This run uses the ASAP7 PDK with modified .lib files. The gates' delay, capacitance and power values were changed, so the results differ from those of the original ASAP7. The other PDK files (.lef, .gds, wire RC) are unchanged.

**src/rtl/mem_arb_pkg.sv**
```systemverilog
// Shared types and constants for the memory port arbiter.
//   arb_state_t : arbiter FSM states
//   WM_*        : memory write-mode encodings (WM_READ means no write)
package mem_arb_pkg;

  typedef enum logic [2:0] {
    IDLE   = 3'd0,
    BUSY_I = 3'd1,
    BUSY_D = 3'd2,
    DONE_I = 3'd3,
    DONE_D = 3'd4
  } arb_state_t;

  localparam logic [1:0] WM_READ   = 2'b00;
  localparam logic [1:0] WM_WORD   = 2'b01;
  localparam logic [1:0] WM_DOUBLE = 2'b10;
  localparam logic [1:0] WM_RSVD   = 2'b11;

endpackage

```
**src/rtl/mem_port_arbiter.sv**
```systemverilog
// Arbitrates the single-ported unified memory between the instruction-fetch
// port (i_*) and the load/store port (d_*). Each granted request is latched
// onto the memory bus (m_*) and held until m_ready, then a one-cycle done
// pulse with read data goes back to the winner.
//   clk, reset     : clock, asynchronous active-low reset
//   i_req/i_addr   : fetch request, held until i_done; i_rdata valid with i_done
//   d_req/d_*      : load/store request, held until d_done; d_rdata valid with
//                    d_done on reads, unchanged on writes
//   m_*            : memory request bus; m_ready is a one-cycle completion
//   conflicts      : saturating count of grants made with both ports pending
module mem_port_arbiter
  import mem_arb_pkg::*;
#(
  parameter int ADDR_W = 64,
  parameter int DATA_W = 64,
  parameter int CNT_W  = 32
) (
  input  logic              clk,
  input  logic              reset,
  input  logic              i_req,
  input  logic [ADDR_W-1:0] i_addr,
  output logic              i_done,
  output logic [DATA_W-1:0] i_rdata,
  input  logic              d_req,
  input  logic [1:0]        d_wmode,
  input  logic [ADDR_W-1:0] d_addr,
  input  logic [DATA_W-1:0] d_wdata,
  output logic              d_done,
  output logic [DATA_W-1:0] d_rdata,
  output logic              m_req,
  output logic [1:0]        m_wmode,
  output logic [ADDR_W-1:0] m_addr,
  output logic [DATA_W-1:0] m_wdata,
  input  logic              m_ready,
  input  logic [DATA_W-1:0] m_rdata,
  output logic [CNT_W-1:0]  conflicts
);

  arb_state_t state;
  logic       last_d;     // 1 when the most recent grant went to the data port
  logic       take_i;
  logic       take_d;
  logic       is_conflict;
  logic [1:0] d_mode_fwd;

  // Grant selection. In IDLE a tie goes to the port not granted last. From
  // DONE_x only the other port may be granted: x's requester may still be
  // lowering its req during the done cycle.
  always_comb begin
    take_i = 1'b0;
    take_d = 1'b0;
    case (state)
      IDLE: begin
        take_d = d_req & (~i_req | ~last_d);
        take_i = i_req & ~take_d;
      end
      DONE_I:  take_d = d_req;
      DONE_D:  take_i = i_req;
      default: ;
    endcase
  end

  // Hand-offs from DONE_x are not conflicts, only simultaneous requests in IDLE.
  assign is_conflict = (state == IDLE) & i_req & d_req;

  // The reserved write mode is treated as a plain read.
  assign d_mode_fwd = (d_wmode == WM_RSVD) ? WM_READ : d_wmode;

  always_ff @(posedge clk or negedge reset) begin
    if (!reset) begin
      state     <= IDLE;
      last_d    <= 1'b0;
      m_req     <= 1'b0;
      m_wmode   <= WM_READ;
      m_addr    <= '0;
      m_wdata   <= '0;
      i_done    <= 1'b0;
      d_done    <= 1'b0;
      i_rdata   <= '0;
      d_rdata   <= '0;
      conflicts <= '0;
    end else begin
      i_done <= 1'b0;
      d_done <= 1'b0;

      if (is_conflict && !(&conflicts))
        conflicts <= conflicts + CNT_W'(1);

      case (state)
        BUSY_I: begin
          if (m_ready) begin
            i_rdata <= m_rdata;
            i_done  <= 1'b1;
            m_req   <= 1'b0;
            state   <= DONE_I;
          end
        end
        BUSY_D: begin
          if (m_ready) begin
            // Writes leave the last load data in place.
            if (m_wmode == WM_READ)
              d_rdata <= m_rdata;
            d_done <= 1'b1;
            m_req  <= 1'b0;
            state  <= DONE_D;
          end
        end
        default: begin  // IDLE, DONE_I, DONE_D
          if (take_d) begin
            m_req   <= 1'b1;
            m_addr  <= d_addr;
            m_wdata <= d_wdata;
            m_wmode <= d_mode_fwd;
            last_d  <= 1'b1;
            state   <= BUSY_D;
          end else if (take_i) begin
            m_req   <= 1'b1;
            m_addr  <= i_addr;
            m_wdata <= '0;
            m_wmode <= WM_READ;
            last_d  <= 1'b0;
            state   <= BUSY_I;
          end else begin
            state <= IDLE;
          end
        end
      endcase
    end
  end

endmodule

```
**config.mk**
```make
export PLATFORM = asap7
export DESIGN_NAME = mem_port_arbiter
export DESIGN_NICKNAME = d
export VERILOG_FILES = /design/src/rtl/mem_arb_pkg.sv /design/src/rtl/mem_port_arbiter.sv
export SDC_FILE = /design/constraint.sdc
export NUM_CORES = 1
export LEC_CHECK = 0
export BUFFER_PORTS_ARGS = -buffer_cell BUFx2_ASAP7_75t_R
export CAP_MARGIN = 10
export CORE_UTILIZATION = 45
export CORNER = WC
export CTS_CLUSTER_SIZE = 20
export DETAILED_ROUTE_END_ITERATION = 8
export PLACE_DENSITY = 0.74
export SETUP_SLACK_MARGIN = 5.0
export SKIP_CTS_REPAIR_TIMING = 1
export SYNTH_ARGS = -nofsm -noshare
export SYNTH_HDL_FRONTEND = slang
export SYNTH_SLANG_ARGS = --single-unit
export TNS_END_PERCENT = 30
export WC_NLDM_LIB_FILES = /design/modified/asap7sc7p5t_AO_RVT_SS_nldm_211120.lib /design/modified/asap7sc7p5t_INVBUF_RVT_SS_nldm_220122.lib /design/modified/asap7sc7p5t_OA_RVT_SS_nldm_211120.lib /design/modified/asap7sc7p5t_SIMPLE_RVT_SS_nldm_211120.lib /design/modified/asap7sc7p5t_SEQ_RVT_SS_nldm_220123.lib
```
**constraint.sdc**
```tcl
# times in ps, capacitances in fF
create_clock -name clk -period 850 [get_ports clk]
set_input_delay 85 -clock clk [delete_from_list [all_inputs] [get_ports clk]]
set_output_delay 85 -clock clk [all_outputs]
set_load 1 [all_outputs]
```
**asap7_excerpts/config.mk**
```make
# From asap7/config.mk (excerpt)
# The design's config.mk overrides what is set with ?=.
export DONT_USE_CELLS          = *x1p*_ASAP7* *xp*_ASAP7*
export DONT_USE_CELLS          += SDF* ICG*
export PLACE_DENSITY ?= 0.60
export MIN_ROUTING_LAYER       ?= M2
export MIN_CLK_ROUTING_LAYER   ?= M4
export MAX_ROUTING_LAYER       ?= M7
```
**asap7_excerpts/tech.lef**
```lef
# From asap7/lef/asap7_tech_1x_201209.lef (excerpt)
LAYER M1
  TYPE ROUTING ;
  DIRECTION VERTICAL ;
  PITCH 0.036 ;
  WIDTH 0.018 ;
END M1
LAYER M2
  TYPE ROUTING ;
  DIRECTION HORIZONTAL ;
  WIDTH 0.018 ;
  PITCH 0.045 0.036 ;
END M2
LAYER M3
  TYPE ROUTING ;
  DIRECTION VERTICAL ;
  PITCH 0.036 ;
  WIDTH 0.018 ;
END M3
LAYER M4
  TYPE ROUTING ;
  DIRECTION HORIZONTAL ;
  PITCH 0.048 ;
  WIDTH 0.024 ;
END M4
LAYER M5
  TYPE ROUTING ;
  DIRECTION VERTICAL ;
  PITCH 0.048 ;
  WIDTH 0.024 ;
END M5
LAYER M6
  TYPE ROUTING ;
  DIRECTION HORIZONTAL ;
  PITCH 0.064 ;
  WIDTH 0.032 ;
END M6
LAYER M7
  TYPE ROUTING ;
  DIRECTION VERTICAL ;
  PITCH 0.064 ;
  WIDTH 0.032 ;
  TYPE ROUTING ;
  DIRECTION VERTICAL ;
END M7
# From asap7/lef/asap7sc7p5t_28_R_1x_220121a.lef (excerpt)
SITE asap7sc7p5t
  CLASS CORE ;
  SIZE 0.054 BY 0.270 ;
END asap7sc7p5t
```
**asap7_excerpts/setRC.tcl**
```tcl
# From asap7/setRC.tcl (excerpt)
# Resistance in kohm and capacitance in fF, per um of wire. Final timing uses extracted values instead.
set_layer_rc -layer M2 -resistance 4.62311E-02 -capacitance 1.84542E-01
set_layer_rc -layer M3 -resistance 3.63251E-02 -capacitance 1.53955E-01
set_layer_rc -layer M4 -resistance 2.03083E-02 -capacitance 1.89434E-01
set_layer_rc -layer M5 -resistance 1.93005E-02 -capacitance 1.71593E-01
set_layer_rc -layer M6 -resistance 1.18619E-02 -capacitance 1.76146E-01
set_layer_rc -layer M7 -resistance 1.25311E-02 -capacitance 1.47030E-01
set_wire_rc -signal -resistance 3.23151E-02 -capacitance 1.73323E-01
set_wire_rc -clock -resistance 5.13971E-02 -capacitance 1.44549E-01
```
**asap7_excerpts/modified/cells.lib**
```liberty
/* Modified .lib (not the original ASAP7 values) */
/* An excerpt, not the whole library; the values are the modified ones that the flow read. It holds,
   for a selection of cell families, the type with the most total area after synthesis of run 1.
   Some cells of the worst setup path after synthesis of run 1 are included. Delay tables are given
   for some arcs of that path, cut to the rows and columns near its slews and loads. Of an arc's
   conditions, only those that set its delay on the path are kept. Further tables are examples, with
   their first few index points only. Units and nominal conditions, the same in each file, are given
   once. Everything else is left out. */
/* /design/modified/asap7sc7p5t_AO_RVT_SS_nldm_211120.lib (modified) */
library (asap7sc7p5t_AO_RVT_SS_nldm_211120) {
  delay_model : table_lookup;
  capacitive_load_unit (1,ff);
  leakage_power_unit : "1pW";
  time_unit : "1ps";
  voltage_unit : "1V";
  input_threshold_pct_fall : 50;
  input_threshold_pct_rise : 50;
  nom_voltage : 0.63;
  output_threshold_pct_fall : 50;
  output_threshold_pct_rise : 50;
  slew_lower_threshold_pct_fall : 10;
  slew_lower_threshold_pct_rise : 10;
  slew_upper_threshold_pct_fall : 90;
  slew_upper_threshold_pct_rise : 90;
  lu_table_template (delay_template_7x7_x1) {
    variable_1 : input_net_transition;
    variable_2 : total_output_net_capacitance;
  }
  power_lut_template (power_template_7x7_x1) {
    variable_1 : input_transition_time;
    variable_2 : total_output_net_capacitance;
  }
  cell (AO21x1_ASAP7_75t_R) {
    area : 0.08748;
    leakage_power () {
      value : 1515.79;
    }
    pin (Y) {
      direction : output;
      function : "(A1 * A2) + (B)";
      timing () {
        related_pin : "A1";
        timing_sense : positive_unate;
        timing_type : combinational;
        cell_rise (delay_template_7x7_x1) {
          index_1 ("5, 10, 20");
          index_2 ("0.72, 1.44");
          values ( \
            "21.3414, 25.8828", \
            "22.4336, 26.9776", \
            "24.5458, 29.0602" \
          );
        }
      }
      internal_power () {
        related_pin : "B";
        when : "(!A1 * !A2)";
        rise_power (power_template_7x7_x1) {
          index_1 ("5, 10");
          index_2 ("0.72, 1.44");
          values ( \
            "0.0627512, 0.0648098", \
            "0.0609335, 0.0630717" \
          );
        }
      }
    }
    pin (A1) {
      direction : input;
      capacitance : 0.545376;
    }
    pin (A2) {
      direction : input;
      capacitance : 0.559947;
    }
    pin (B) {
      direction : input;
      capacitance : 0.560889;
    }
  }
}
/* /design/modified/asap7sc7p5t_INVBUF_RVT_SS_nldm_220122.lib (modified) */
library (asap7sc7p5t_INVBUF_RVT_SS_nldm_211120) {
  lu_table_template (delay_template_7x7_x1) {
    variable_1 : input_net_transition;
    variable_2 : total_output_net_capacitance;
  }
  power_lut_template (power_template_7x7_x1) {
    variable_1 : input_transition_time;
    variable_2 : total_output_net_capacitance;
  }
  cell (BUFx2_ASAP7_75t_R) {
    area : 0.0729;
    leakage_power () {
      value : 1810.46;
    }
    pin (Y) {
      direction : output;
      function : "A";
      timing () {
        related_pin : "A";
        timing_sense : positive_unate;
        timing_type : combinational;
        cell_rise (delay_template_7x7_x1) {
          index_1 ("5, 10, 20");
          index_2 ("1.44, 2.88");
          values ( \
            "19.5257, 23.7638", \
            "21.0434, 25.3005", \
            "23.9176, 28.1363" \
          );
        }
      }
    }
    pin (A) {
      direction : input;
      capacitance : 0.460915;
    }
  }
  cell (INVx1_ASAP7_75t_R) {
    area : 0.04374;
    leakage_power () {
      value : 523.297;
    }
    pin (Y) {
      direction : output;
      function : "!A";
      timing () {
        related_pin : "A";
        timing_sense : negative_unate;
        timing_type : combinational;
        cell_rise (delay_template_7x7_x1) {
          index_1 ("5, 10");
          index_2 ("0.72, 1.44, 2.88");
          values ( \
            "12.2213, 17.9867, 29.3708", \
            "14.3978, 20.2029, 31.6001" \
          );
        }
      }
      internal_power () {
        related_pin : "A";
        rise_power (power_template_7x7_x1) {
          index_1 ("5, 10");
          index_2 ("0.72, 1.44");
          values ( \
            "0.0556095, 0.0564679", \
            "0.0540198, 0.0552434" \
          );
        }
      }
    }
    pin (A) {
      direction : input;
      capacitance : 0.763971;
    }
  }
}
/* /design/modified/asap7sc7p5t_OA_RVT_SS_nldm_211120.lib (modified) */
library (asap7sc7p5t_OA_RVT_SS_nldm_211120) {
  lu_table_template (delay_template_7x7_x1) {
    variable_1 : input_net_transition;
    variable_2 : total_output_net_capacitance;
  }
  cell (OAI21x1_ASAP7_75t_R) {
    area : 0.11664;
    leakage_power () {
      value : 954.605;
    }
    pin (Y) {
      direction : output;
      function : "(!A1 * !A2) + (!B)";
      timing () {
        related_pin : "A1";
        timing_sense : negative_unate;
        timing_type : combinational;
        cell_rise (delay_template_7x7_x1) {
          index_1 ("5, 10, 20");
          index_2 ("0.72, 1.44, 2.88");
          values ( \
            "11.0318, 14.4455, 21.1679", \
            "12.0617, 15.4591, 22.2299", \
            "14.2703, 17.6763, 24.4595" \
          );
        }
      }
    }
    pin (A1) {
      direction : input;
      capacitance : 1.30586;
    }
    pin (A2) {
      direction : input;
      capacitance : 1.11045;
    }
    pin (B) {
      direction : input;
      capacitance : 1.4828;
    }
  }
}
/* /design/modified/asap7sc7p5t_SIMPLE_RVT_SS_nldm_211120.lib (modified) */
library (asap7sc7p5t_SIMPLE_RVT_SS_nldm_211120) {
  lu_table_template (delay_template_7x7_x1) {
    variable_1 : input_net_transition;
    variable_2 : total_output_net_capacitance;
  }
  cell (AND2x2_ASAP7_75t_R) {
    area : 0.08748;
    leakage_power () {
      value : 1513.17;
    }
    pin (Y) {
      direction : output;
      function : "(A * B)";
      timing () {
        related_pin : "A";
        timing_sense : positive_unate;
        timing_type : combinational;
        cell_rise (delay_template_7x7_x1) {
          index_1 ("5, 10");
          index_2 ("1.44, 2.88");
          values ( \
            "26.0651, 31.2914", \
            "27.3786, 32.6023" \
          );
        }
      }
    }
    pin (A) {
      direction : input;
      capacitance : 0.572795;
    }
    pin (B) {
      direction : input;
      capacitance : 0.627697;
    }
  }
  cell (NAND2x1_ASAP7_75t_R) {
    area : 0.08748;
    leakage_power () {
      value : 499.751;
    }
    pin (Y) {
      direction : output;
      function : "(!A) + (!B)";
      timing () {
        related_pin : "A";
        timing_sense : negative_unate;
        timing_type : combinational;
        cell_rise (delay_template_7x7_x1) {
          index_1 ("5, 10, 20");
          index_2 ("0.72, 1.44");
          values ( \
            "15.3981, 20.2807", \
            "17.0895, 22.0139", \
            "20.7286, 25.6232" \
          );
        }
      }
    }
    pin (A) {
      direction : input;
      capacitance : 1.03589;
    }
    pin (B) {
      direction : input;
      capacitance : 1.03538;
    }
  }
  cell (NOR2x1_ASAP7_75t_R) {
    area : 0.08748;
    leakage_power () {
      value : 1176.7;
    }
    pin (Y) {
      direction : output;
      function : "(!A * !B)";
      timing () {
        related_pin : "A";
        timing_sense : negative_unate;
        timing_type : combinational;
        cell_rise (delay_template_7x7_x1) {
          index_1 ("5, 10");
          index_2 ("0.72, 1.44, 2.88");
          values ( \
            "11.9924, 15.9915, 23.9024", \
            "13.396, 17.4248, 25.3682" \
          );
        }
      }
    }
    pin (A) {
      direction : input;
      capacitance : 1.01542;
    }
    pin (B) {
      direction : input;
      capacitance : 1.03211;
    }
  }
  cell (OR3x1_ASAP7_75t_R) {
    area : 0.08748;
    leakage_power () {
      value : 1117.62;
    }
    pin (Y) {
      direction : output;
      function : "(A) + (B) + (C)";
    }
    pin (A) {
      direction : input;
      capacitance : 0.719424;
    }
    pin (B) {
      direction : input;
      capacitance : 0.669283;
    }
    pin (C) {
      direction : input;
      capacitance : 0.669965;
    }
  }
  cell (OR4x1_ASAP7_75t_R) {
    area : 0.10206;
    pin (Y) {
      direction : output;
      function : "(A) + (B) + (C) + (D)";
      timing () {
        related_pin : "B";
        timing_sense : positive_unate;
        timing_type : combinational;
        cell_fall (delay_template_7x7_x1) {
          index_1 ("80, 160");
          index_2 ("0.72, 1.44");
          values ( \
            "57.8468, 63.3389", \
            "67.6025, 73.2255" \
          );
        }
      }
      timing () {
        related_pin : "D";
        timing_sense : positive_unate;
        timing_type : combinational;
        cell_fall (delay_template_7x7_x1) {
          index_1 ("40, 80");
          index_2 ("0.72, 1.44");
          values ( \
            "53.458, 58.8345", \
            "58.1178, 63.5628" \
          );
        }
      }
    }
    pin (A) {
      direction : input;
      capacitance : 0.725724;
    }
    pin (B) {
      direction : input;
      capacitance : 0.667943;
    }
    pin (C) {
      direction : input;
      capacitance : 0.662667;
    }
    pin (D) {
      direction : input;
      capacitance : 0.687679;
    }
  }
  cell (OR5x1_ASAP7_75t_R) {
    area : 0.11664;
    pin (Y) {
      direction : output;
      function : "(A) + (B) + (C) + (D) + (E)";
      timing () {
        related_pin : "D";
        timing_sense : positive_unate;
        timing_type : combinational;
        cell_fall (delay_template_7x7_x1) {
          index_1 ("20, 40, 80");
          index_2 ("1.44, 2.88, 5.76");
          values ( \
            "67.7506, 77.2616, 92.6118", \
            "70.5437, 80.0482, 95.4082", \
            "75.369, 84.8443, 100.192" \
          );
        }
      }
    }
    pin (A) {
      direction : input;
      capacitance : 0.632806;
    }
    pin (B) {
      direction : input;
      capacitance : 0.569508;
    }
    pin (C) {
      direction : input;
      capacitance : 0.567484;
    }
    pin (D) {
      direction : input;
      capacitance : 0.569161;
    }
    pin (E) {
      direction : input;
      capacitance : 0.617888;
    }
  }
  cell (TIEHIx1_ASAP7_75t_R) {
    area : 0.04374;
    leakage_power () {
      value : 0.575545;
    }
    pin (H) {
      direction : output;
      function : "1";
    }
  }
  cell (XNOR2x1_ASAP7_75t_R) {
    area : 0.17496;
    pin (Y) {
      direction : output;
      function : "(A * B) + (!A * !B)";
      timing () {
        related_pin : "B";
        timing_sense : negative_unate;
        timing_type : combinational;
        when : "!A";
        cell_rise (delay_template_7x7_x1) {
          index_1 ("20, 40");
          index_2 ("0.72, 1.44, 2.88");
          values ( \
            "13.4019, 16.8031, 23.4941", \
            "16.3304, 20.2509, 27.1065" \
          );
        }
      }
    }
    pin (A) {
      direction : input;
      capacitance : 1.29558;
    }
    pin (B) {
      direction : input;
      capacitance : 1.30379;
    }
  }
  cell (XNOR2x2_ASAP7_75t_R) {
    area : 0.16038;
    leakage_power () {
      value : 2459.97;
    }
    pin (Y) {
      direction : output;
      function : "(A * B) + (!A * !B)";
    }
    pin (A) {
      direction : input;
      capacitance : 0.839038;
    }
    pin (B) {
      direction : input;
      capacitance : 0.798676;
    }
  }
}
/* /design/modified/asap7sc7p5t_SEQ_RVT_SS_nldm_220123.lib (modified) */
library (asap7sc7p5t_SEQ_RVT_SS_nldm_220123) {
  lu_table_template (delay_template_7x7) {
    variable_1 : input_net_transition;
    variable_2 : total_output_net_capacitance;
  }
  power_lut_template (passive_power_template_7x1) {
    variable_1 : input_transition_time;
  }
  cell (DFFASRHQNx1_ASAP7_75t_R) {
    area : 0.37908;
    leakage_power () {
      value : 2322.55;
    }
    pin (QN) {
      direction : output;
      function : "IQN";
      timing () {
        related_pin : "CLK";
        timing_sense : non_unate;
        timing_type : rising_edge;
        cell_fall (delay_template_7x7) {
          index_1 ("5, 10");
          index_2 ("1.44, 2.88, 5.76, 11.52");
          values ( \
            "123.784, 143.374, 171.733, 216.812", \
            "126.341, 145.935, 174.275, 219.403" \
          );
        }
      }
    }
    pin (CLK) {
      direction : input;
      capacitance : 0.47738;
      internal_power () {
        when : "(!D * !RESETN * !SETN * !QN)";
        rise_power (passive_power_template_7x1) {
          index_1 ("5, 10");
          values ( \
            "0.140097, 0.139059" \
          );
        }
      }
    }
    pin (D) {
      direction : input;
      capacitance : 0.580592;
    }
    pin (RESETN) {
      direction : input;
      capacitance : 0.774428;
    }
    pin (SETN) {
      direction : input;
      capacitance : 1.12905;
    }
    ff (IQN,IQNN) {
      clear : "!SETN";
      clocked_on : "CLK";
      next_state : "!D";
      preset : "!RESETN";
    }
  }
}
```
Results with the modified .lib:
; Use of the excerpt's cells after synthesis of run 1
[synth_cells_by_type]
columns = lib_cell, n, area_um2
row1 = DFFASRHQNx1, 297, 112.587
row2 = AO21x1, 196, 17.146
row3 = INVx1, 301, 13.166
row4 = OAI21x1, 72, 8.398
row5 = AND2x2, 71, 6.211
row6 = NOR2x1, 67, 5.861
row7 = BUFx2, 72, 5.249
row8 = XNOR2x2, 22, 3.528
row9 = OR3x1, 24, 2.100
row10 = OR4x1, 20, 2.041
row11 = OR5x1, 7, 0.816
row12 = NAND2x1, 4, 0.350
row13 = XNOR2x1, 2, 0.350
row14 = TIEHIx1, 1, 0.044
row15 = types not in the excerpt (16), 168, 19.333
row16 = total, 1324, 197.180

; Slew, load and delay along the worst setup path after synthesis of run 1
; OpenSTA, ideal clock, no wires.
[synth_path_start]
kind = register to register
launch_clock_arrival_ps = 0.0
[synth_path_arcs]
columns = lib_cell, arc, edge_in_out, input_slew_ps, load_cap_fF, cell_delay_ps
row1 = DFFASRHQNx1, CLK -> QN, rise -> fall, 0.0, 4.05, 152.4
row2 = OR4x1, B -> Y, fall -> fall, 98.1, 1.19, 63.6
row3 = OR5x1, D -> Y, fall -> fall, 24.8, 4.20, 85.0
row4 = OR5x1, D -> Y, fall -> fall, 52.7, 3.14, 82.9
row5 = OR4x1, D -> Y, fall -> fall, 44.0, 1.30, 58.3
row6 = XNOR2x1, B -> Y, fall -> rise, 25.8, 0.58, 13.6
[synth_path_end]
arrival_time_ps = 455.7
required_ps = 799.5
slack_ps = 343.7

Results with the modified .lib:
==> metrics.yaml, run 1 <==
status:
  status: "finished clean"
clock_network:
  root_buffer: "BUFx4"
  cts_tree: "built"
  cts_buffers: 41
  cts_sinks: 297
  clk_latency_ps: 110
  max-clock-path-buffers: 3
  cts.clk_slew.worst_paths_ps: 18
  htreeDepth: 2
detailed_routing:
  wirelength_um: 5440
  drc: 0
  drtIter0Drc: 360
  via_per_inst: 6.49
  wl_per_cell_um: 2.17
  postRouteAntennaNets: 0
  dr_total_vias: 16313
  dr.pass1.iters: 4
floorplanning:
  io_pins: 556
  die_area_um2: 526
  die_height_um: 22.9
  std_cell_rows: 77
  die_w_um: 22.9
  core_area_um2: 434
  initial_core_util_pct: 45.4
pwr:
  peakVddDrop_v: 0.00217
  p_leak_nw: 2070
  powerDensity_nw_per_um2: 4730
  power_mw: 1.30
critical_path:
  path_buf_inv: 1
  cp_max_fo: 69
  cp_top_family: "compound AO/OA/AOI/OAI gates"
  cp_cell_sequence: "OA211x2 -> OA21x2 -> NOR2x1 -> BUFx3 -> AO21x1"
  slowest_delay_ps: 196
  critPathKind: "register to register"
  critPathRequiredTime_ps: 912
  worstSetupEndpointType: "register"
  worst_setup_path_start_kind: "register"
  cp.arrival_ps: 702
  cpMaxStageDelayCell: "DFFASRHQNx1"
timing:
  rsz0062_at_grt: "no"
  setup_viol_count_final: 0
  hold_violations: 0
  tightestPinTransition_ps: 258
  relSlewSlack_pct: 19.4
  tns_ps: 0
  fin_crit_sh_pct: 75.4
  layout_min_cycle_time_ps: 641
  fin_skew_ps: 9.62
  maxSlewViolCount: 0
  worst_slack_ps: 209
  fmax_ghz: 1.56
synthesis:
  ys.flop_type: "DFFASRHQNx1"
  yosysUniqueCellTypes: 30
  ys_warn_count: 1
  synth_cells: 1324
  synth_seq_cells: 297
  syn_area_per_cell_um2: 0.149
  synthArstFlopShare_pct: 100
  synth_area_um2: 197
  seq_area_frac_synth_pct: 57.1
placement:
  io_buffers: 555
  hpwl_um: 4000
  place_area_um2: 251
  pre_cts_ws_ps: 216
  place_congestion: 0.592
global_routing:
  grt_first_pass_wirelength_um: 7890
  grt_util_all_layers_pct: 11.7
  grt-ovfl-total: 0
  grt_max_degree: 94
  grt_pass1_vias: 14447
worst_hold_path:
  hold_path.class: "input port to register"
layout:
  fin_nets: 2602
  antenna_cells: 0
  fillers: 2159
  drive_gt1_share_pct: 42.3
  syn2layout_area_growth_pct: 38.8
  final_util_pct: 63.0
  finalInstanceArea_um2: 274
run:
  cap_violations: 0
-- worst reg2reg max path: cells and delay by family (launching register included) --
kind / cells / stage delay (ps)
simple gates: 1 / 117
buf+inv: 1 / 71
compound gates: 3 / 210
flops: 1 / 196
-- final timing paths --
kind | start | to | slack (ps) | depth (start not counted)
max reg2reg | state[0]$_DFFE_PN0P_ | m_addr[50]$_DFFE_PN0P_ | 209 | 5
min reg2reg | m_req$_DFFE_PN0P_ | m_req$_DFFE_PN0P_ | 114 | 1
max | state[0]$_DFFE_PN0P_ | m_addr[50]$_DFFE_PN0P_ | 209 | 5
min | i_addr[51] | m_addr[51]$_DFFE_PN0P_ | 10 | 3
max in group asynchronous | reset | m_wdata[26]$_DFFE_PN0P_ | 567 | 6
min in group asynchronous | reset | d_rdata[8]$_DFFE_PN0P_ | 25 | 4
-- Yosys cell counts, types with 3 or more instances --
| library cell | instances | area [um2] |
|---|---|---|
| BUFx3 | 3 | 0.262 |
| OAI21x1 | 72 | 8.40 |
| AO22x1 | 64 | 8.40 |
| NAND2x1 | 4 | 0.350 |
| OR4x2 | 3 | 0.350 |
| NOR2x1 | 67 | 5.86 |
| XNOR2x2 | 22 | 3.53 |
| AND3x1 | 7 | 0.612 |
| OR5x1 | 7 | 0.816 |
| BUFx4 | 4 | 0.408 |
| OR2x2 | 7 | 0.612 |
| BUFx2 | 72 | 5.25 |
| OA21x2 | 69 | 7.04 |
| OR3x1 | 24 | 2.10 |
| DFFASRHQNx1 | 297 | 113 |
| AND2x2 | 71 | 6.21 |
| OR4x1 | 20 | 2.04 |
| AO21x1 | 196 | 17.1 |
| INVx1 | 301 | 13.2 |
-- final cells by class --
type | count | area [um2] | share of cell area [%]
flip-flops and latches | 297 | 113 | 41.1
multi-input cells | 643 | 65.1 | 23.8
repair buffers | 758 | 56.3 | 20.6
inverters | 301 | 13.2 | 4.83
tie cells | 297 | 13.0 | 4.75
clock buffers | 61 | 9.03 | 3.30
well taps | 154 | 4.49 | 1.64
clock inverters | 1 | 0.0583 | 0.0213
-- cell families (layout without fill, tap and decap cells) --
| family | count (synthesis) | in the layout | share of synthesized area [%] |
|---|---|---|---|
| other | 1 | 297 | 0.0222 |
| and+or+nand+nor | 214 | 214 | 9.92 |
| xor gates and xnor gates | 25 | 25 | 2.05 |
| DFF | 297 | 297 | 57.1 |
| AOI/OAI and AO/OA | 404 | 404 | 21.0 |
| buffers and inverters | 383 | 1121 | 9.89 |
-- placed cells by master, fill, tap and decap left out, drive strengths merged --
cell         n
AND3         7
XOR2         1
AO22        64
OAI21       72
BUF        819
NOR2        67
NOR3         2
OR2          8
XNOR2       24
OA21        69
AOI22        1
OA211        1
TIEHI      297
DFFASRHQN  297
OA31         1
NAND2        4
OR3         24
AO21       196
OR4         23
AND2        71
OR5          7
NAND3        1
INV        302
-- sequential cells by signal, summed over array words and instances (netlist names) --
name and count:
m_wmode 2, d_done 1, m_req 1, i_done 1
m_addr 64, conflicts 32, i_rdata 64, last_d 1
m_wdata 64, state 3, d_rdata 64
-- routing by layer --
metal  share of wire (%)  vias up  wire (um)  GRT usage (%)
M1                     -     5910          -              -
M2                    32     8587       1750           26.4
M3                    45     1440       2470           20.9
M4                    16      376        893           6.54
M5                   6.2        0        336           4.61
M6                     0        0          0              0
M7                     0        -          0              0
-- report_power, final --
group / internal (mW) / total, mW / switching (mW) / leakage [nW]
Combinational: 0.266 / 0.636 / 0.369 / 1510
Sequential: 0.351 / 0.452 / 0.100 / 400
Clock: 0.0903 / 0.207 / 0.117 / 159
-- metrics by stage --
stage / cells / hold slack (ps)
2_1_floorplan: 1620 / 46.0
3_3_place_gp: 2263 / 94.8
3_5_place_dp: 2263 / 95.6
4_1_cts: 2325 / -26.4
5_1_grt: 2512 / -0.494
6_report: 2512 / 10.3
(Power assumes the default switching activity.)
==> run 2, diff against run 1 <==
--- a/config.mk
+++ b/config.mk
@@ -11,7 +11,7 @@
 export CORNER = WC
 export CTS_CLUSTER_SIZE = 20
 export DETAILED_ROUTE_END_ITERATION = 8
-export PLACE_DENSITY = 0.74
+export PLACE_DENSITY = 0.76
 export SETUP_SLACK_MARGIN = 5.0
 export SKIP_CTS_REPAIR_TIMING = 1
 export SYNTH_ARGS = -nofsm -noshare
==> constraint.sdc (replaced) <==
# times in ps, capacitances in fF
create_clock -name clk -period 522 [get_ports clk]
set_input_delay 52.2 -clock clk [delete_from_list [all_inputs] [get_ports clk]]
set_output_delay 52.2 -clock clk [all_outputs]
set_load 1 [all_outputs]
Results with the modified .lib:
==> run 2 against run 1 <==
The flow now finishes with violations (negative hold slack). First-iteration DRC count is 14% higher. Core utilization is 6.1 points higher. Combinational power is 92% higher. Largest cell class unchanged. Sequential share of layout area is 3.6 points lower. Worst hold slack worse by 32 ps. Clock power is 71% higher. Critical path depth is 3 higher. Routed wire length is 12% higher. Design area is 9.7% higher. Worst setup slack worse by 190 ps. Final cell count is 14% higher. Highest routed layer unchanged. Power is 78% higher.
==> metrics.yaml, run 2 (same netlist as run 1, synthesis figures left out) <==
timing:
  maxSlewViolCount: 0
  layout_min_cycle_time_ps: 502
  whs_ps: -22.0
  fin_crit_sh_pct: 96.1
  setup_viol_count_final: 0
  tns_ps: 0
  fmax_ghz: 1.99
  fin_skew_ps: 8.33
  rsz0062_at_grt: "no"
  tightestPinTransition_ps: 245
  hold_violations: 49
  relSlewSlack_pct: 23.4
layout:
  syn2layout_area_growth_pct: 52.3
  final_util_pct: 69.1
  multiInputGateArea_um2: 65.1
  fin_nets: 2938
  fillers: 1829
  layout_commonest_cell: "BUFx2"
  fin_cells: 2853
  seqCellArea_um2: 113
  mostFrequentLayoutCells: "1029 x BUFx2, 300 x INVx1, 297 x DFFASRHQNx1, 297 x TIEHIx1, 196 x AO21x1"
  drive_gt1_share_pct: 49.6
  antenna_cells: 0
floorplanning:
  die_area_um2: 526
  die_w_um: 22.9
  initial_core_util_pct: 45.4
  io_pins: 556
  die_height_um: 22.9
  core_area_um2: 434
  std_cell_rows: 77
global_routing:
  grt-ovfl-total: 0
  grt_max_degree: 86
  grt_pass1_vias: 14815
  grt_first_pass_wirelength_um: 7990
  grt_util_all_layers_pct: 11.8
detailed_routing:
  via_per_inst: 6.46
  wl_per_cell_um: 2.14
  drc: 0
  dr_total_vias: 18428
  postRouteAntennaNets: 0
  drtIter0Drc: 411
  wirelength_um: 6090
  dr.pass1.iters: 4
critical_path:
  cp_cell_sequence: "BUFx3 -> NOR2x1 -> OA21x2 -> BUFx6f -> AO22x1 -> BUFx2 -> AO21x1 -> BUFx2"
  r2r_end: "m_addr[40]$_DFFE_PN0P_"
  worst_path_most_repeated_cell: "BUFx2"
  cp_max_fo: 36
  critPathRequiredTime_ps: 588
  critPathKind: "register to register"
  cpMaxStageDelayCell: "DFFASRHQNx1"
  crit_path_start: "state[0]$_DFFE_PN0P_"
  worst-r2r-cell-count: 8
  rrSetupSlack_ps: 20
  worst_setup_path_start_kind: "register"
  slowest_delay_ps: 165
  rr_startpoint: "state[0]$_DFFE_PN0P_"
  cp.arrival_ps: 567
  cp_top_family: "flip-flops"
  worstSetupEndpointType: "register"
  crit_end: "m_addr[40]$_DFFE_PN0P_"
  path_buf_inv: 4
  cp_num_cells: 8
clock_network:
  cts_sinks: 297
  htreeDepth: 2
  max-clock-path-buffers: 3
  cts_buffers: 41
  cts_tree: "built"
  root_buffer: "BUFx4"
  clk_latency_ps: 110
  cts.clk_slew.worst_paths_ps: 17
pwr:
  p_clk_share_pct: 15.4
  switchingPower_mw: 1.04
  p_int_mw: 1.26
  p_comb_share_pct: 52.8
  powerDensity_nw_per_um2: 7670
  swShare_pct: 45.1
  power_frac_seq_pct: 31.8
  peakVddDrop_v: 0.00414
  p_leak_nw: 2490
  power_mw: 2.30
worst_hold_path:
  hold_path.class: "input port to register"
status:
  status: "finished with violations"
  violations: "negative hold slack"
placement:
  io_buffers: 555
  hpwl_um: 4090
  place_congestion: 0.589
  placed_cells: 2310
run:
  cap_violations: 0
==> run 2: changes by cell type in the layout (fill, tap and decap cells not counted), sizes merged <==
cell,previous run,this run
BUF,819,1158
INV,302,304
==> run 2: worst min path at each step <==
stage | from | end | cells after the start
2_1_floorplan | reset | conflicts[0]$_DFFE_PN0P_ | 0
3_3_place_gp | reset | i_rdata[42]$_DFFE_PN0P_ | 1
3_5_place_dp | reset | d_rdata[47]$_DFFE_PN0P_ | 1
4_1_cts | reset | d_rdata[10]$_DFFE_PN0P_ | 1
5_1_grt | i_addr[4] | m_addr[4]$_DFFE_PN0P_ | 3
6_report | i_addr[2] | m_addr[2]$_DFFE_PN0P_ | 3
==> run 2: area by class of cell <==
cell class | count | area share [%]
sequential | 297 | 37.5
clock inverter | 3 | 0.0583
multi-input combinational | 643 | 21.7
inverter | 301 | 4.40
clock buffer | 64 | 3.22
tap | 154 | 1.50
tie | 297 | 4.33
timing repair buffer | 1094 | 27.3
==> run 2: worst register-to-register path: stages, from the launching register on <==
cell and delay (ps):
DFFASRHQNx1 165, BUFx3 48, NOR2x1 24, OA21x2 58
BUFx6f 50, AO22x1 51, BUFx2 22, AO21x1 19
BUFx2 21
==> run 2: metrics by stage <==
stage | hold slack (ps) | setup slack (ps) | instance area [um2]
floorplan | 13.2 | 15.7 | 210
global placement | 58.2 | 36.5 | 256
detailed placement | 59.6 | 28.0 | 256
CTS | -65.5 | 25.4 | 265
global route | -31.8 | 14.4 | 300
finish | -22.0 | 20.5 | 300
==> run 2: routing by layer <==
metal | global-route usage, % | wire, um
M7 | 0 | 0
M4 | 6.67 | 1000
M3 | 21.0 | 2940
M2 | 26.8 | 1830
M6 | 0 | 0
M5 | 4.42 | 317
==> run 2: power by group through the flow <==
stage	Sequential (mW)	Combinational [mW]	Clock [mW]
floorplan	0.712	0.718	0
global route	0.744	1.28	0.376
finish	0.732	1.22	0.354
global placement	0.726	1.02	0
detailed placement	0.729	1.03	0
CTS	0.726	1.04	0.357
==> run 3, diff against run 2 <==
--- a/config.mk
+++ b/config.mk
@@ -6,12 +6,12 @@
 export NUM_CORES = 1
 export LEC_CHECK = 0
 export BUFFER_PORTS_ARGS = -buffer_cell BUFx2_ASAP7_75t_R
-export CAP_MARGIN = 10
+export CAP_MARGIN = 0
 export CORE_UTILIZATION = 45
 export CORNER = WC
 export CTS_CLUSTER_SIZE = 20
 export DETAILED_ROUTE_END_ITERATION = 8
-export PLACE_DENSITY = 0.76
+export PLACE_DENSITY = 0.74
 export SETUP_SLACK_MARGIN = 5.0
 export SKIP_CTS_REPAIR_TIMING = 1
 export SYNTH_ARGS = -nofsm -noshare
==> constraint.sdc (replaced) <==
# times in ps, capacitances in fF
create_clock -name clk -period 502 [get_ports clk]
set_input_delay 50.2 -clock clk [delete_from_list [all_inputs] [get_ports clk]]
set_output_delay 50.2 -clock clk [all_outputs]
set_load 0.5 [all_outputs]
Results with the modified .lib:
==> run 3 against run 2 <==
The run still ends with negative hold slack unresolved. Clock power is 5% higher. Flip-flop and latch count stayed put. Core utilization hardly changed. Global-route usage is 0.074 points lower. Combinational power hardly changed. Worst hold slack worse by 2.1 ps. Design area hardly changed. Non-clock buffer count is 2 higher. Via count is 1.3% lower. Clock-buffer cell count is 3 higher. Register-to-register slack worse by 3 ps. Critical path type unchanged. Largest power group unchanged. Highest routed layer unchanged.
==> metrics.yaml, run 3 (same netlist as run 1, synthesis figures left out) <==
pwr:
  p_leak_nw: 2490
  p_comb_share_pct: 51.6
  peakVddDrop_v: 0.00373
  power_mw: 2.34
  switchingPower_mw: 1.02
  p_clk_share_pct: 15.9
  p_int_mw: 1.31
  power_frac_seq_pct: 32.5
  powerDensity_nw_per_um2: 7780
  swShare_pct: 43.8
critical_path:
  r2r_end: "d_rdata[39]$_DFFE_PN0P_"
  critPathRequiredTime_ps: 568
  cp_max_fo: 34
  worstSetupEndpointType: "register"
  critPathKind: "register to register"
  rrSetupSlack_ps: 18
  cp.arrival_ps: 550
  cpMaxStageDelayCell: "DFFASRHQNx1"
  cp_cell_sequence: "BUFx3 -> INVx1 -> AND3x1 -> AND3x1 -> BUFx6f -> AO21x1 -> BUFx2"
  worst-r2r-cell-count: 7
  rr_startpoint: "state[1]$_DFFE_PN0P_"
  crit_path_start: "state[1]$_DFFE_PN0P_"
  slowest_delay_ps: 114
  worst_setup_path_start_kind: "register"
  worst_path_most_repeated_cell: "AND3x1"
global_routing:
  grt_pass1_vias: 14637
  grt_util_all_layers_pct: 11.7
  grt-ovfl-total: 0
  grt_first_pass_wirelength_um: 7950
  grt_max_degree: 84
clock_network:
  max-clock-path-buffers: 3
  cts_tree: "built"
  cts_sinks: 297
  htreeDepth: 2
  cts_buffers: 42
  clk_latency_ps: 111
  cts.clk_slew.worst_paths_ps: 17
  root_buffer: "BUFx4"
detailed_routing:
  wl_m3_um: 2930
  drc: 0
  wirelength_um: 6120
  dr.pass1.iters: 4
  dr_total_vias: 18184
  dr_wl_m4_um: 1030
  m2_length_um: 1820
  via_per_inst: 6.36
  postRouteAntennaNets: 0
  drtIter0Drc: 490
  wl_per_cell_um: 2.14
layout:
  fin_nets: 2941
  multiInputGateArea_um2: 65.1
  mostFrequentLayoutCells: "1032 x BUFx2, 300 x INVx1, 297 x DFFASRHQNx1, 297 x TIEHIx1, 196 x AO21x1"
  syn2layout_area_growth_pct: 52.3
  antenna_cells: 0
  drive_gt1_share_pct: 49.6
  fillers: 1849
  layout_commonest_cell: "BUFx2"
  seqCellArea_um2: 113
status:
  violations: "negative hold slack"
  status: "finished with violations"
floorplanning:
  initial_core_util_pct: 45.4
  std_cell_rows: 77
  die_height_um: 22.9
  die_w_um: 22.9
  io_pins: 556
  core_area_um2: 434
  die_area_um2: 526
timing:
  relSlewSlack_pct: 36.3
  tightestPinTransition_ps: 204
  fin_crit_sh_pct: 96.5
  fin_skew_ps: 8.91
  maxSlewViolCount: 0
  setup_viol_count_final: 0
  whs_ps: -24.1
  rsz0062_at_grt: "no"
  fmax_ghz: 2.07
  hold_violations: 52
  layout_min_cycle_time_ps: 484
placement:
  hpwl_um: 4090
  place_congestion: 0.595
  io_buffers: 555
run:
  cap_violations: 0
worst_hold_path:
  hold_path.class: "input port to register"
  min_to: "m_addr[18]$_DFFE_PN0P_"
  min_from: "i_addr[18]"
  hold_path_depth: 3
-- run 3: power by group through the flow --
stage	combinational [mW]	sequential, mW	clock (mW)
global route	1.28	0.771	0.397
finish	1.21	0.759	0.373
CTS	1.02	0.754	0.374
detailed placement	1.02	0.757	0
global placement	1.01	0.755	0
floorplan	0.697	0.740	0
-- run 3: cell type report --
cell class | instances | share of cell area (%)
Clock buffer | 67 | 3.32
Clock inverter | 2 | 0.0485
Inverter | 301 | 4.40
Multi-Input combinational cell | 643 | 21.7
Sequential cell | 297 | 37.5
Tap cell | 154 | 1.49
Tie cell | 297 | 4.32
Timing Repair Buffer | 1096 | 27.3
-- run 3: through the flow --
step	setup slack (ps)	utilization, %	std cells	TNS (ps)	cell area (um2)
after floorplan	-3.14	-	1620	-4.37	210
final	17.8	69.1	2857	0	300
after detailed placement	26.9	58.8	2309	0	255
after global placement	29.3	58.8	2309	0	255
after CTS	23.2	61.1	2378	0	265
after global routing	4.28	69.1	2857	0	300
-- run 3: critical path: cells and delay by family, from the launching register on --
family                 cells  cell delay, ps
AO/OA/AOI/OAI              1              37
buffers and inverters      4             151
flip-flops                 1             114
AND/OR/NAND/NOR            2             122
-- run 3: worst max-delay path by stage --
stage                                      to
finish                d_rdata[39]$_DFFE_PN0P_
global route          d_rdata[15]$_DFFE_PN0P_
CTS                 conflicts[24]$_DFFE_PN0P_
detailed placement  conflicts[24]$_DFFE_PN0P_
global placement    conflicts[20]$_DFFE_PN0P_
floorplan           conflicts[20]$_DFFE_PN0P_
-- run 3: layer usage --
metal | part of all wire [%] | track usage [%] | vias to the layer above
M7 | 0 | 0 | -
M6 | 0 | 0 | 0
M5 | 5.5 | 4.58 | 0
M4 | 17 | 7.00 | 391
M3 | 48 | 21.0 | 1777
M2 | 30 | 25.9 | 9425
M1 | - | - | 6591
